===== config.mk =====
export PLATFORM = asap7
export DESIGN_NAME = ffxkclk_obuf
export DESIGN_NICKNAME = d
export VERILOG_FILES = /design/src/rtl/ffxkclk_pkg.sv /design/src/rtl/ffxkclk_obuf_mem.sv /design/src/rtl/ffxkclk_obuf.sv
export SDC_FILE = /design/constraint.sdc
export NUM_CORES = 1
export LEC_CHECK = 0
export BUFFER_PORTS_ARGS = -buffer_cell BUFx2_ASAP7_75t_R
export CAP_MARGIN = 25
export CORE_MARGIN = 1.5
export CORE_UTILIZATION = 45
export CORNER = BC
export CTS_CLUSTER_SIZE = 14
export DETAILED_ROUTE_END_ITERATION = 16
export PLACE_DENSITY_LB_ADDON = 0.08
export RECOVER_POWER = 25
export SYNTH_ARGS = -nofsm -noshare
export SYNTH_HDL_FRONTEND = slang
export SYNTH_SLANG_ARGS = --single-unit

===== constraint.sdc =====
# times in ps, capacitances in fF
create_clock -name clk -period 340 [get_ports clk]
set_input_delay 17 -clock clk [delete_from_list [all_inputs] [get_ports clk]]
set_output_delay 17 -clock clk [all_outputs]
set_load 0.5 [all_outputs]

===== src/rtl/ffxkclk_pkg.sv =====
// Shared constants and helpers for the ffxkclk delay-line datapath.
// FFXKCLK_OBUF_BYPASS_EN selects which minimum depth the check enforces.
`ifndef FFXKCLK_PKG_SV
`define FFXKCLK_PKG_SV

`ifdef SYNTHESIS
`define FFXKCLK_DEPTH_CHECK(d, k)
`else
// Elaboration-time guard: a buffer shallower than the round trip cannot hold full rate.
`define FFXKCLK_DEPTH_CHECK(d, k) if ((d) < ffxkclk_pkg::FFXKCLK_MIN_DEPTH(k)) begin : g_depth_check $error("ffxkclk: depth %0d below minimum %0d", (d), ffxkclk_pkg::FFXKCLK_MIN_DEPTH(k)); end
`endif

package ffxkclk_pkg;

    function automatic int ffxkclk_clog2(input int value);
        int r;
        r = 0;
        for (int i = 0; i < 31; i++) begin
            if ((1 << i) < value) r = i + 1;
        end
        return r;
    endfunction

    function automatic int FFXKCLK_MIN_DEPTH(input int k);
`ifdef FFXKCLK_OBUF_BYPASS_EN
        return k + 1;
`else
        return k + 2;
`endif
    endfunction

endpackage

`endif


===== src/rtl/ffxkclk_obuf_mem.sv =====
// D x W storage for ffxkclk_obuf: synchronous write, asynchronous read.
module ffxkclk_obuf_mem
    import ffxkclk_pkg::*;
#(
    parameter int W  = 10,
    parameter int D  = 8,
    parameter int AW = ffxkclk_clog2(D)
) (
    input  logic          clk,
    input  logic          we,
    input  logic [AW-1:0] waddr,
    input  logic [W-1:0]  wdata,
    input  logic [AW-1:0] raddr,
    output logic [W-1:0]  rdata
);

    logic [W-1:0] mem [D];

    always_ff @(posedge clk) begin
        if (we) mem[waddr] <= wdata;
    end

    assign rdata = mem[raddr];

endmodule


===== src/rtl/ffxkclk_obuf.sv =====
// Credit-controlled output buffer behind the non-stallable ffxkclkx delay line.
// Optional same-cycle bypass of an empty FIFO: FFXKCLK_OBUF_BYPASS_EN.
module ffxkclk_obuf
    import ffxkclk_pkg::*;
#(
    parameter int W  = 10,
    parameter int K  = 3,
    parameter int D  = 8,
    parameter int AW = ffxkclk_clog2(D)
) (
    input  logic          clk,
    input  logic          rst,
    output logic          ireq_ok,
    input  logic          ireq,
    input  logic          ivld,
    input  logic [W-1:0]  idat,
    output logic          ovld,
    input  logic          ordy,
    output logic [W-1:0]  odat,
    output logic [AW:0]   ocnt,
    output logic          oerr
);

    `FFXKCLK_DEPTH_CHECK(D, K)

    localparam logic [AW:0] DEPTH = (AW+1)'(D);

    logic [AW:0]   cred;
    logic [AW:0]   cnt;
    logic [AW-1:0] wp;
    logic [AW-1:0] rp;
    logic [W-1:0]  head;
    logic [W-1:0]  last;
    logic          fifo_vld;
    logic          full;
    logic          byp;
    logic          pop;
    logic          fifo_pop;
    logic          wr;
    logic          take;
    logic          viol;
    logic          drop;

    assign fifo_vld = (cnt != '0);
    assign full     = (cnt == DEPTH);

    // Output handshake: a word transfers on any cycle with ovld & ordy; ovld is
    // never a function of ordy, and once raised stays up with stable odat until taken.
`ifdef FFXKCLK_OBUF_BYPASS_EN
    assign byp  = ~fifo_vld & ivld;
    assign ovld = fifo_vld | byp;
    assign odat = fifo_vld ? head : (byp ? idat : last);
`else
    assign byp  = 1'b0;
    assign ovld = fifo_vld;
    assign odat = fifo_vld ? head : last;
`endif

    assign pop      = ovld & ordy;
    assign fifo_pop = pop & fifo_vld;
    // A bypassed word that is taken immediately never touches the array.
    assign wr       = ivld & (~full | pop) & ~(byp & ordy);
    assign drop     = ivld & full & ~pop;
    assign take     = ireq & ireq_ok;
    assign viol     = ireq & ~ireq_ok;

    assign ireq_ok  = (cred != '0);
    assign ocnt     = cnt;

    ffxkclk_obuf_mem #(
        .W  (W),
        .D  (D),
        .AW (AW)
    ) u_mem (
        .clk   (clk),
        .we    (wr),
        .waddr (wp),
        .wdata (idat),
        .raddr (rp),
        .rdata (head)
    );

    always_ff @(posedge clk) begin
        if (rst) begin
            cred <= DEPTH;
            cnt  <= '0;
            wp   <= '0;
            rp   <= '0;
            last <= '0;
            oerr <= 1'b0;
        end else begin
            if (take && !pop) begin
                cred <= cred - (AW+1)'(1);
            end else if (pop && !take && cred != DEPTH) begin
                cred <= cred + (AW+1)'(1);
            end

            if (wr && !fifo_pop) begin
                cnt <= cnt + (AW+1)'(1);
            end else if (fifo_pop && !wr) begin
                cnt <= cnt - (AW+1)'(1);
            end

            if (wr)       wp <= wp + AW'(1);
            if (fifo_pop) rp <= rp + AW'(1);
            if (pop)      last <= odat;
            if (viol || drop) oerr <= 1'b1;
        end
    end

endmodule


# After elaboration in Yosys (flattened, before gate mapping)
# Memories as Yosys holds them, arrays and structs flattened. A register that Yosys moved wholly into a read port is not among the register bits.
# Index checks and enable logic that the tools add are counted.
# word_totals
ram_bits	80
word_cells	49
out_inout_bits	17
memories	1
input_bits	15
reg_bits	25
# memory_table
memory	words	width	read_ports	rd_ports_with_merged_regs	wr	line	rtl
u_mem.mem	8	10	1	1	1	ffxkclk_obuf_mem.sv:17	logic [W-1:0] mem [D];
# classes
n_eq_ne	2
mux	9
n_reduce_logical	14
addsub	6
bitwise	11
# op_table
op	n
2-to-1 mux 4 bit	4
2-to-1 mux 10 bit	1
adder 4 x 1 -> 4 bit (second input constant)	2
nonzero test 4 bit	2
subtractor 4 x 1 -> 4 bit (second input constant)	2
bitwise AND 1 bit	7
adder 3 x 1 -> 3 bit (second input constant)	2
2-to-1 mux 3 bit	2
logical AND 1 bit	5
== test 4 bit (second input constant)	1
logical NOT 1 bit	4
!= test 4 bit (second input constant)	1
nonzero test 2 bit	2
inverter 1 bit	3
2-to-1 mux 1 bit	2
logical OR 1 bit	1
OR 1 bit	1

# Logic depth before layout (Yosys ltp)
# Gate-level depths: netlist of the first run.
# depth
depth_word	8
ltp_mapped	9
depth_no_buf	8

# Cells and area by module
# From an unflattened synthesis of the first run, not the netlist that was laid out.
# hier_totals
cells_unflattened	580
hier_area_um2	73.891
# modules_own_cells
module	instances	seq_area_each_um2	cells_each	area_per_inst_um2
ffxkclk_obuf_mem	1	23.328	413	52.430
ffxkclk_obuf	1	7.290	167	21.462

# Worst setup path before layout of the first run
# No wires, ideal clock.
# synth_timing
kind	register to register
start	register cnt[0], in the netlist ocnt[0]
end	register cred[3]
setup_time_ps	9.2
stages_incl_launch_ff	10
period_less_slack_ps	268.0
setup_slack_ps	72.0
n_path_buf	1
arrival_time_ps	258.8
path_cell_list	DFFHQNx1 -> AND4x1 -> BUFx6f -> OA221x2 -> FAx1 -> FAx1 -> INVx1 -> OR4x2 -> AND2x2 -> AO221x1
# synth_between
elab_chain_len	5
elab_cells_between_ends	8
# synth_lines
element	line	rtl
from (decl)	ffxkclk_obuf.sv:29	logic [AW:0] cnt;
from (signal assigned)	ffxkclk_obuf.sv:99	cnt <= cnt + (AW+1)'(1);
from (signal assigned)	ffxkclk_obuf.sv:101	cnt <= cnt - (AW+1)'(1);
nonzero test 4 bit (*)	ffxkclk_obuf.sv:44	assign fifo_vld = (cnt != '0);
bitwise AND 1 bit (*)	ffxkclk_obuf.sv:59	assign pop = ovld & ordy;
logical NOT 1 bit or logical AND 1 bit (tied branches)	ffxkclk_obuf.sv:92, ffxkclk_obuf.sv:94	
logical AND 1 bit, on equally long branches	ffxkclk_obuf.sv:92, ffxkclk_obuf.sv:94	
2-to-1 mux 4 bit or nonzero test 2 bit (tied branches)	n/a	
to (signal assigned)	ffxkclk_obuf.sv:93	cred <= cred - (AW+1)'(1);
to (signal assigned)	ffxkclk_obuf.sv:95	cred <= cred + (AW+1)'(1);
to (decl)	ffxkclk_obuf.sv:28	logic [AW:0] cred;
# Every way passes the cells marked *; elsewhere a longest branch is shown, timed or not.
# A chain may end at the register's enable or synchronous reset.

==> results of run 1 <==
-- logic make-up after synthesis --
kind of cell	Yosys count
buffers and inverters	145
adder cells (fa/ha/maj)	3
XOR/XNOR	3
flip-flops	108
AND/OR/NAND/NOR	202
AO/OA/AOI/OAI	178
-- placed cells by master (no fill, tap or decap), types with 3 or more instances in the layout --
master	Yosys	routed
AND2x2_ASAP7_75t_R	11	11
AND3x1_ASAP7_75t_R	74	74
AND4x1_ASAP7_75t_R	5	5
AO21x1_ASAP7_75t_R	83	84
AO31x2_ASAP7_75t_R	10	10
AO32x1_ASAP7_75t_R	10	10
AOI211x1_ASAP7_75t_R	5	5
AOI21x1_ASAP7_75t_R	10	10
BUFx2_ASAP7_75t_R	24	54
BUFx3_ASAP7_75t_R	13	5
BUFx4_ASAP7_75t_R	0	9
DFFHQNx1_ASAP7_75t_R	108	107
FAx1_ASAP7_75t_R	3	3
INVx1_ASAP7_75t_R	103	103
NAND2x1_ASAP7_75t_R	48	48
NAND3x1_ASAP7_75t_R	2	3
NOR2x1_ASAP7_75t_R	26	27
OA211x2_ASAP7_75t_R	47	47
OA21x2_ASAP7_75t_R	5	5
OR3x1_ASAP7_75t_R	23	23
OR4x2_ASAP7_75t_R	4	4
-- synthesized netlist by cell type, types with 3 or more instances --
library cell and number:
DFFHQNx1_ASAP7_75t_R 108, INVx1_ASAP7_75t_R 103, AO21x1_ASAP7_75t_R 83, AND3x1_ASAP7_75t_R 74, NAND2x1_ASAP7_75t_R 48, OA211x2_ASAP7_75t_R 47, NOR2x1_ASAP7_75t_R 26, BUFx2_ASAP7_75t_R 24
OR3x1_ASAP7_75t_R 23, BUFx3_ASAP7_75t_R 13, AND2x2_ASAP7_75t_R 11, AO31x2_ASAP7_75t_R 10, AO32x1_ASAP7_75t_R 10, AOI21x1_ASAP7_75t_R 10, AND4x1_ASAP7_75t_R 5, AOI211x1_ASAP7_75t_R 5
OA21x2_ASAP7_75t_R 5, OR4x2_ASAP7_75t_R 4, FAx1_ASAP7_75t_R 3
-- path summary, 6_finish.rpt --
kind	endpoint
min	cred[3]
max reg2reg	u_mem.mem[0][6]
max	odat[4]
min reg2reg	u_mem.mem[7][6]
-- worst max-delay path, cell delays in order (launching register included) --
cell and delay, ps:
DFFHQNx2_ASAP7_75t_R 82, BUFx6f_ASAP7_75t_R 33, NAND2x1_ASAP7_75t_R 8, OA211x2_ASAP7_75t_R 27, OR3x1_ASAP7_75t_R 27, AO31x2_ASAP7_75t_R 17
BUFx2_ASAP7_75t_R 13
-- metrics by stage --
stage / hold WS (ps) / utilization / cell area, um2 / power, mW / setup WS, ps
after floorplan: 20.6 / - / 79.1 / 1.22 / 72.0
after global routing: 3.06 / 0.492 / 84.4 / 1.60 / 38.8
after CTS: 2.45 / 0.494 / 84.7 / 1.56 / 52.6
after detailed placement: 42.6 / 0.476 / 81.5 / 1.31 / 75.3
final: 3.33 / 0.492 / 84.4 / 1.55 / 46.7
after global placement: 42.3 / 0.476 / 81.5 / 1.30 / 80.0
-- metal layers --
layer	vias up	wire length [um]
M7	-	0
M2	3037	748
M3	230	779
M6	0	0
M4	11	118
M1	2221	-
M5	0	15
-- registers in the layout, indices dropped and copies added, names as in the netlist, named ones only --
| register | cells |
|---|---|
| rp | 3 |
| wp | 3 |
| ocnt | 4 |
| cred | 4 |
| u_mem.mem | 80 |
| last | 10 |
| oerr | 1 |
-- report_power, final --
part / switching [mW] / internal [mW]
registers: 0.0708 / 0.637
clock network: 0.163 / 0.100
logic: 0.293 / 0.283
-- area by class of cell --
type,instances,area (um2),area share
Clock inverter,3,0.248,0.00294
Tap cell,96,2.80,0.0332
Sequential cell,108,31.5,0.373
Inverter,104,4.56,0.0540
Timing Repair Buffer,60,4.59,0.0544
Multi-Input combinational cell,386,39.4,0.466
Clock buffer,12,1.34,0.0159
-- repair_timing --
item / 4_1_cts / 5_1_grt
setup endpoints to repair: 0 / 0
hold buffers: 21 / 0
hold endpoints to repair: 83 / 0
==> reports/metrics.csv, run 1 <==
metric;value;unit
largest family of logic cells by synthesized area;compound AO/OA/AOI/OAI gates;
CTS tree;done;
Worst EP arrival;276;ps
setup violators final;0;
antenna cell count;0;
startpoint of the tightest hold check path;ireq;
final total negative setup slack;0;ps
highest achievable clock rate;3410;MHz
die outline height;16.3;um
CTS sink count;108;
GR Util All Layers;0.0762;
reg2reg path depth;5;
final wirelength;1660;um
count of final hold-check violations;0;
clock slew seen by the registers of the worst setup and hold paths;23;ps
count of synthesis-stage warnings from yosys;1;
global placer's final weighted congestion;0.566;
number of buffers created by CTS;9;
share of synthesized cell area in full adder, half adder and majority cells;0.00775;
setup repair after global routing missed its margin;no;
worst reg2reg setup slack;79;ps
top-area cell type share of the netlist area;0.398;
GR Layer Usage M4;0.0213;
share of flip-flops with an asynchronous set or reset;0;
min-delay worst type;in -> reg;
proportion of synthesized chip area in sequential cells;0.398;
number of gates resized after cts;0;
filler cell count;927;
number of cells on the worst hold path;4;
post-CTS setup buffer count;0;
type of destination of the critical path;primary output;
GRT M3 Usage;0.149;
biggest area contributors in the synthesized netlist;DFFHQNx1_ASAP7_75t_R 40%, AO21x1_ASAP7_75t_R 9.2%, AND3x1_ASAP7_75t_R 8.2%;
initial core utilization;0.461;
H-tree depth;3;
total I/O pin count;32;
parity-gate share of the synthesized area counting xor and xnor cells;0.00609;
clock period minus worst slack;293;ps
Compound-Gate Fraction of Synth Area;0.254;
average footprint of a synthesized cell;0.124;um2
global-route wire length before repair;2590;um
net count after synthesis;657;
horizontal die dimension;16.3;um
Crit Path Class;reg -> out;
detailed-route wire length per cell;2.16;um
root buffer cell;BUFx4_ASAP7_75t_R;
Main synth FF type;DFFHQNx1_ASAP7_75t_R;
simple-gate share of the synthesized area;0.233;
port buffer count;31;
status;finished, final reports clean;
Cell Area, Synth;79.1;um2
vias in the first global route;5044;
Max Cap Violations;0;
largest net degree at the start of global routing;31;
worst max-slew margin expressed relative to the limit;0.688;
area delta synth->final;6.81;%
register bit count reported by yosys;108;
Layout Skew;4.22;ps
Final Net Count;687;
mean number of vias per cell;7.15;
Peak supply drop;0.00452;V
iteration-0 DRC count of the detailed router;170;
final critical-path share of the clock period;0.863;
total leakage power;51.9;nW
Max FO, Critical Path;30;
global route total overflow;0;
worst skew pair latency;51;ps
DRC errors left;0;
placed insts;733;
post-route insts no fill;769;
PwrDens;18300;nW/um2
total iterations of the first detailed-routing run;4;
post-synthesis cell type with the largest combined area;DFFHQNx1_ASAP7_75t_R;
count of different cell masters after synthesis;37;
number of pins with negative max-slew slack in the final report;0;
Die Outline Area;264;um2
HPWL after detailed placement;1110;um
std cell rows;48;
fraction of final layout cells with drive strength greater than 1;0.244;
via count of the routed design;5499;
number of nets with antenna violations after detailed routing;0;
area inside the core boundary;171;um2
GRT Max-Usage Layer;M2;
critical register-to-register path startpoint;ocnt[0];
number of buffers on the longest clock path;2;
required time reported for the critical path endpoint;323;ps
number of standard cells after synthesis;639;
actual slew at the worst max-slew pin;99.9;ps
M2 capacity usage during global routing;0.188;
launching element type of the critical path;flop;
Power figures use the tool's default switching activity.
==> inputs of run 2 (changes only) <==
Settings changed: BUFFER_PORTS_ARGS -buffer_cell BUFx2_ASAP7_75t_R to -buffer_cell BUFx3_ASAP7_75t_R.
Clock period 340 ps to 260 ps, I/O delays scaled along.
==> run 2 against run 1 <==
Non-clock buffer count is 20 higher. Clock power is 69% higher. Critical endpoint unchanged. Highest routed layer unchanged. Global-route usage is 0.12 points lower. Critical path type unchanged. Combinational power is 42% higher.
==> reports/metrics.csv, run 2 (same netlist as run 1, synthesis figures left out) <==
metric;value;unit;change
type of destination of the critical path;primary output;;
Layout Skew;4.27;ps;+0.0527 ps
placed insts;745;;+1.6%
global placer's final weighted congestion;0.564;;-0.28%
final critical-path share of the clock period;0.950;;
die outline height;16.3;um;unchanged
detailed-route wire length per cell;2.06;um;-4.6%
horizontal die dimension;16.3;um;unchanged
iteration-0 DRC count of the detailed router;159;;-6.5%
root buffer cell;BUFx4_ASAP7_75t_R;;
actual slew at the worst max-slew pin;79.9;ps;-20.0 ps
critical register-to-register path startpoint;cred[0];;
fraction of final layout cells with drive strength greater than 1;0.271;;+0.0272
clock period minus worst slack;247;ps;
mean number of vias per cell;7.16;;+0.16%
number of buffers on the longest clock path;2;;unchanged
reg2reg path depth;8;;+3
post-route insts no fill;790;;+2.7%
min-delay worst type;in -> reg;;
setup repair after global routing missed its margin;no;;
count of final hold-check violations;0;;unchanged
Worst Hold Path EP;u_mem.mem[6][9];;
required time reported for the critical path endpoint;247;ps;-76 ps
GR Util All Layers;0.0749;;-0.00120
total iterations of the first detailed-routing run;4;;unchanged
worst max-slew margin expressed relative to the limit;0.750;;+0.0626
filler cell count;915;;-1.3%
post-layout power;2.17;mW;+40%
Max FO, Critical Path;14;;-53%
via count of the routed design;5658;;+2.9%
launching element type of the critical path;flop;;
number of cells on the worst hold path;4;;unchanged
worst skew pair latency;51;ps;about the same
largest net degree at the start of global routing;25;;-19%
Switching Share;0.323;;-0.0175
HPWL after detailed placement;1140;um;+2.8%
total routed wire length on the M2 layer;721;um;-3.6%
sequential share of power;0.418;;-0.039
CTS tree;done;;
area inside the core boundary;171;um2;unchanged
sequential cell area;31.5;um2;about the same
Worst Slack Setup Final;13.0;ps;-33.7 ps
CTS sink count;108;;unchanged
Die Outline Area;264;um2;unchanged
setup violators final;0;;unchanged
antenna cell count;0;;unchanged
Crit Path Class;reg -> out;;
most used cells in the layout excluding fill and tap cells;105 x DFFHQNx1_ASAP7_75t_R, 102 x INVx1_ASAP7_75t_R, 84 x AO21x1_ASAP7_75t_R, 74 x AND3x1_ASAP7_75t_R, 48 x NAND2x1_ASAP7_75t_R;;
clock slew seen by the registers of the worst setup and hold paths;23;ps;about the same
number of nets with antenna violations after detailed routing;0;;unchanged
power share of the clock group;0.205;;+0.035
pre-CTS setup slack;16.6;ps;-58.6 ps
Worst EP arrival;234;ps;-42 ps
final wirelength;1630;um;-2.0%
global route total overflow;0;;unchanged
global-route wire length before repair;2560;um;-1.1%
Internal Dissipation;1.47;mW;+44%
number of flip-flops in the largest register;80;;unchanged
highest achievable clock rate;4050;MHz;
most frequent standard cell in the layout excluding fill and tap cells;DFFHQNx1_ASAP7_75t_R;;
Peak supply drop;0.00606;V;+34%
startpoint of the tightest hold check path;idat[9];;
fraction of power consumed by combinational cells;0.377;;+0.004
total leakage power;55.4;nW;+6.8%
register ranked first by flip-flop count;u_mem.mem;;
H-tree depth;3;;unchanged
initial core utilization;0.461;;unchanged
PwrDens;24800;nW/um2;+35%
worst reg2reg setup slack;20;ps;-59 ps
total I/O pin count;32;;unchanged
registers with the most flip-flops;u_mem.mem x80, last x10;;
DR WL M4;94;um;-20%
std cell rows;48;;unchanged
Final Net Count;707;;+2.9%
M3 Routed Length;784;um;+0.64%
number of pins with negative max-slew slack in the final report;0;;unchanged
terminus of the critical flop-to-flop path;cred[3];;
area delta synth->final;10.8;%;
Max Cap Violations;0;;unchanged
combined area of the multi-input logic cells;39.4;um2;unchanged
vias in the first global route;5168;;+2.5%
number of buffers created by CTS;9;;unchanged
port buffer count;31;;unchanged
status;finished, final reports clean;;
power dissipated by switching net loads;0.701;mW;+33%
DRC errors left;0;;unchanged
==> run 2: changes by cell type in the layout (fill, tap and decap cells not counted), sizes merged <==
cell,previous run,this run
BUF,72,94
INV,107,105
CKINVDC,0,1
==> run 2: final cells by class <==
type	instances	area share
Clock buffer	14	0.0248
Multi-Input combinational cell	386	0.449
Sequential cell	108	0.360
Timing Repair Buffer	80	0.0771
Tap cell	96	0.0320
Inverter	104	0.0523
Clock inverter	2	0.00449
==> run 2: power by group through the flow <==
stage | sequential, mW | clock (mW) | combinational, mW
3_5_place_dp | 0.939 | 0 | 0.814
5_1_grt | 0.914 | 0.466 | 0.860
3_3_place_gp | 0.937 | 0 | 0.808
4_1_cts | 0.906 | 0.448 | 0.835
6_report | 0.906 | 0.445 | 0.819
2_1_floorplan | 0.940 | 0 | 0.658
==> run 2: per-layer routing <==
metal  up-vias  global-route usage  part of all wire
M1        2262                   -                 -
M7           -                   0                 0
M6           0                   0                 0
M4          24              0.0138             0.058
M2        3116               0.177              0.44
M3         256               0.151              0.48
M5           0              0.0207             0.018
==> run 2: how the worst max path moves through the flow <==
stage              end  slack, ps  cells past startpoint
2_1_floorplan  cred[3]       -0.4                      9
3_3_place_gp   cred[3]         23                      8
6_report       odat[4]         13                      7
5_1_grt        odat[6]          4                      7
3_5_place_dp   cred[3]         17                      8
4_1_cts        odat[7]          5                      5
==> run 2: metrics by stage <==
step / hold slack, ps / utilization / instance area [um2] / TNS, ps
2_1_floorplan: 16.6 / - / 79.1 / -0.391
3_3_place_gp: 34.5 / 0.485 / 83.1 / 0
3_5_place_dp: 34.6 / 0.485 / 83.1 / 0
4_1_cts: 4.42 / 0.513 / 87.9 / 0
5_1_grt: 4.25 / 0.511 / 87.6 / 0
6_report: 6.37 / 0.511 / 87.6 / 0
==> run 2: what timing repair did <==
action / in CTS / in global routing
gates resized for setup: 0 / 1
setup buffers: 3 / 0
hold buffers: 26 / 0
endpoints found under the setup margin: 10 / 10
hold endpoints to repair: 96 / 0
==> run 2: critical path, stage by stage, from the launching register on <==
cell and delay, ps:
DFFHQNx2_ASAP7_75t_R 44, BUFx6f_ASAP7_75t_R 18, BUFx3_ASAP7_75t_R 26, NAND2x1_ASAP7_75t_R 8, OA211x2_ASAP7_75t_R 26, OR3x1_ASAP7_75t_R 26, AO31x2_ASAP7_75t_R 18, BUFx3_ASAP7_75t_R 12
==> inputs of run 3 (changes only) <==
Settings changed: RECOVER_POWER 25 to default.
==> run 3 against run 2 <==
Global-route usage did not move. Total power rose by 0.58%. Sequential power is essentially flat. Critical path type unchanged. Critical endpoint unchanged. Highest routed layer unchanged.
==> reports/metrics.csv, run 3 (same netlist as run 1, synthesis figures left out) <==
metric;value;unit;change
count of final hold-check violations;0;;unchanged
design area;87.9;um2;+0.35%
slowest cell on the critical path;DFFHQNx2_ASAP7_75t_R;;
most frequent standard cell in the layout excluding fill and tap cells;DFFHQNx1_ASAP7_75t_R;;
mean number of vias per cell;7.17;;about the same
area delta synth->final;11.2;%;
Layout Skew;4.27;ps;unchanged
Peak supply drop;0.00610;V;+0.66%
Buffers & Inverters on Critical Path;3;;unchanged
global placer's final weighted congestion;0.564;;unchanged
worst skew pair latency;51;ps;about the same
cell breakdown of the critical path;BUFx6f, BUFx3, NAND2x1, OA211x2, OR3x1, AO31x2, BUFx3;;
PwrDens;24800;nW/um2;+0.23%
most used cells in the layout excluding fill and tap cells;105 x DFFHQNx1_ASAP7_75t_R, 102 x INVx1_ASAP7_75t_R, 83 x AO21x1_ASAP7_75t_R, 74 x AND3x1_ASAP7_75t_R, 50 x BUFx3_ASAP7_75t_R;;
clock period minus worst slack;247;ps;+0.0601 ps
register ranked first by flip-flop count;u_mem.mem;;
GR Util All Layers;0.0749;;unchanged
Placed Area;83.1;um2;unchanged
fraction of final layout cells with drive strength greater than 1;0.275;;+0.00432
number of flip-flops in the largest register;80;;unchanged
Max Cap Violations;0;;unchanged
filler cell count;911;;-0.44%
Worst Slack Setup Final;13.0;ps;-0.0601 ps
sequential cell area;31.5;um2;unchanged
global-route wire length before repair;2560;um;unchanged
Max FO, Critical Path;14;;unchanged
launching element type of the critical path;flop;;
largest net degree at the start of global routing;25;;unchanged
clock slew seen by the registers of the worst setup and hold paths;23;ps;about the same
type of destination of the critical path;primary output;;
Worst EP arrival;234;ps;about the same
Internal Dissipation;1.48;mW;+0.53%
registers with the most flip-flops;u_mem.mem x80, last x10;;
number of pins with negative max-slew slack in the final report;0;;unchanged
M3 Routed Length;785;um;+0.13%
via count of the routed design;5661;;+0.053%
status;finished, final reports clean;;
total iterations of the first detailed-routing run;4;;unchanged
detailed-route wire length per cell;2.06;um;about the same
fraction of power consumed by combinational cells;0.381;;+0.004
power dissipated by switching net loads;0.706;mW;+0.68%
global route total overflow;0;;unchanged
post-layout utilization of the core;0.513;;+0.00179
pre-CTS setup slack;16.6;ps;unchanged
cell repeated most along the worst path;BUFx3_ASAP7_75t_R;;
std cell rows;48;;unchanged
max incr delay on CP;44;ps;about the same
number of buffers created by CTS;9;;unchanged
root buffer cell;BUFx4_ASAP7_75t_R;;
final critical-path share of the clock period;0.950;;about the same
required time reported for the critical path endpoint;247;ps;about the same
Die Outline Area;264;um2;unchanged
total I/O pin count;32;;unchanged
actual slew at the worst max-slew pin;80.3;ps;+0.439 ps
highest achievable clock rate;4050;MHz;about the same
number of buffers on the longest clock path;2;;unchanged
CTS sink count;108;;unchanged
iteration-0 DRC count of the detailed router;159;;unchanged
total leakage power;55.8;nW;+0.74%
power share of the clock group;0.204;;about the same
die outline height;16.3;um;unchanged
horizontal die dimension;16.3;um;unchanged
setup violators final;0;;unchanged
worst max-slew margin expressed relative to the limit;0.749;;-0.00137
CTS tree;done;;
initial core utilization;0.461;;unchanged
combined area of the multi-input logic cells;39.6;um2;+0.52%
DRC errors left;0;;unchanged
Switching Share;0.323;;+0.000333
port buffer count;31;;unchanged
antenna cell count;0;;unchanged
HPWL after detailed placement;1140;um;unchanged
Crit Path Class;reg -> out;;
total routed wire length on the M2 layer;721;um;unchanged
Final Net Count;707;;unchanged
family with the most delay on the worst path;buffers and inverters;;
min-delay worst type;in -> reg;;
sequential share of power;0.415;;-0.003
DR WL M4;93;um;-1.1%
number of nets with antenna violations after detailed routing;0;;unchanged
setup repair after global routing missed its margin;no;;
area inside the core boundary;171;um2;unchanged
final wirelength;1630;um;about the same
H-tree depth;3;;unchanged
vias in the first global route;5168;;unchanged
run 3: path summary, 6_finish.rpt:
kind,startpoint,endpoint,slack (ps),cells past startpoint
setup / recovery,flop,odat[4],13,7
setup reg to reg,cred[0],cred[3],20,8
hold reg to reg,u_mem.mem[3][9],u_mem.mem[3][9],45,2
hold / removal,idat[9],u_mem.mem[6][9],6,4
run 3: layout make-up:
class | instances | share of cell area
multi-input cells | 386 | 0.450
flip-flops and latches | 108 | 0.359
clock inverters | 2 | 0.00448
repair buffers | 80 | 0.0779
well taps | 96 | 0.0318
clock buffers | 14 | 0.0247
inverters | 104 | 0.0521
run 3: routing by layer:
layer,GRT usage,up-vias,share of wire
M5,0.0207,0,0.018
M3,0.151,249,0.48
M4,0.0138,26,0.057
M2,0.177,3125,0.44
M1,-,2261,-
M6,0,0,0
M7,0,-,0
run 3: worst min-delay path, delay by kind of cell:
kind | cells | cell delay, ps
compound gates | 1 | 17
buf+inv | 3 | 39
run 3: power by group through the flow:
stage / Combinational [mW] / Clock [mW] / Sequential (mW)
floorplan: 0.658 / 0 / 0.940
global placement: 0.808 / 0 / 0.937
detailed placement: 0.814 / 0 / 0.939
CTS: 0.835 / 0.448 / 0.906
global route: 0.873 / 0.466 / 0.914
finish: 0.831 / 0.445 / 0.906
run 3: metrics by stage:
stage          std cells  setup TNS, ps  hold slack [ps]  power [mW]
3_3_place_gp         745              0             34.5        1.75
4_1_cts              790              0             4.42        2.19
3_5_place_dp         745              0             34.6        1.75
5_1_grt              790              0             4.25        2.25
2_1_floorplan        639         -0.391             16.6        1.60
6_report             790              0             6.37        2.18
run 3: repair_timing:
| action | CTS | global route |
|---|---|---|
| hold endpoints to repair | 96 | 0 |
| cloned | 0 | 0 |
| hold buffers | 26 | 0 |
| gates resized for setup | 0 | 1 |
| endpoints found under the setup margin | 10 | 10 |
| setup buffers | 3 | 0 |
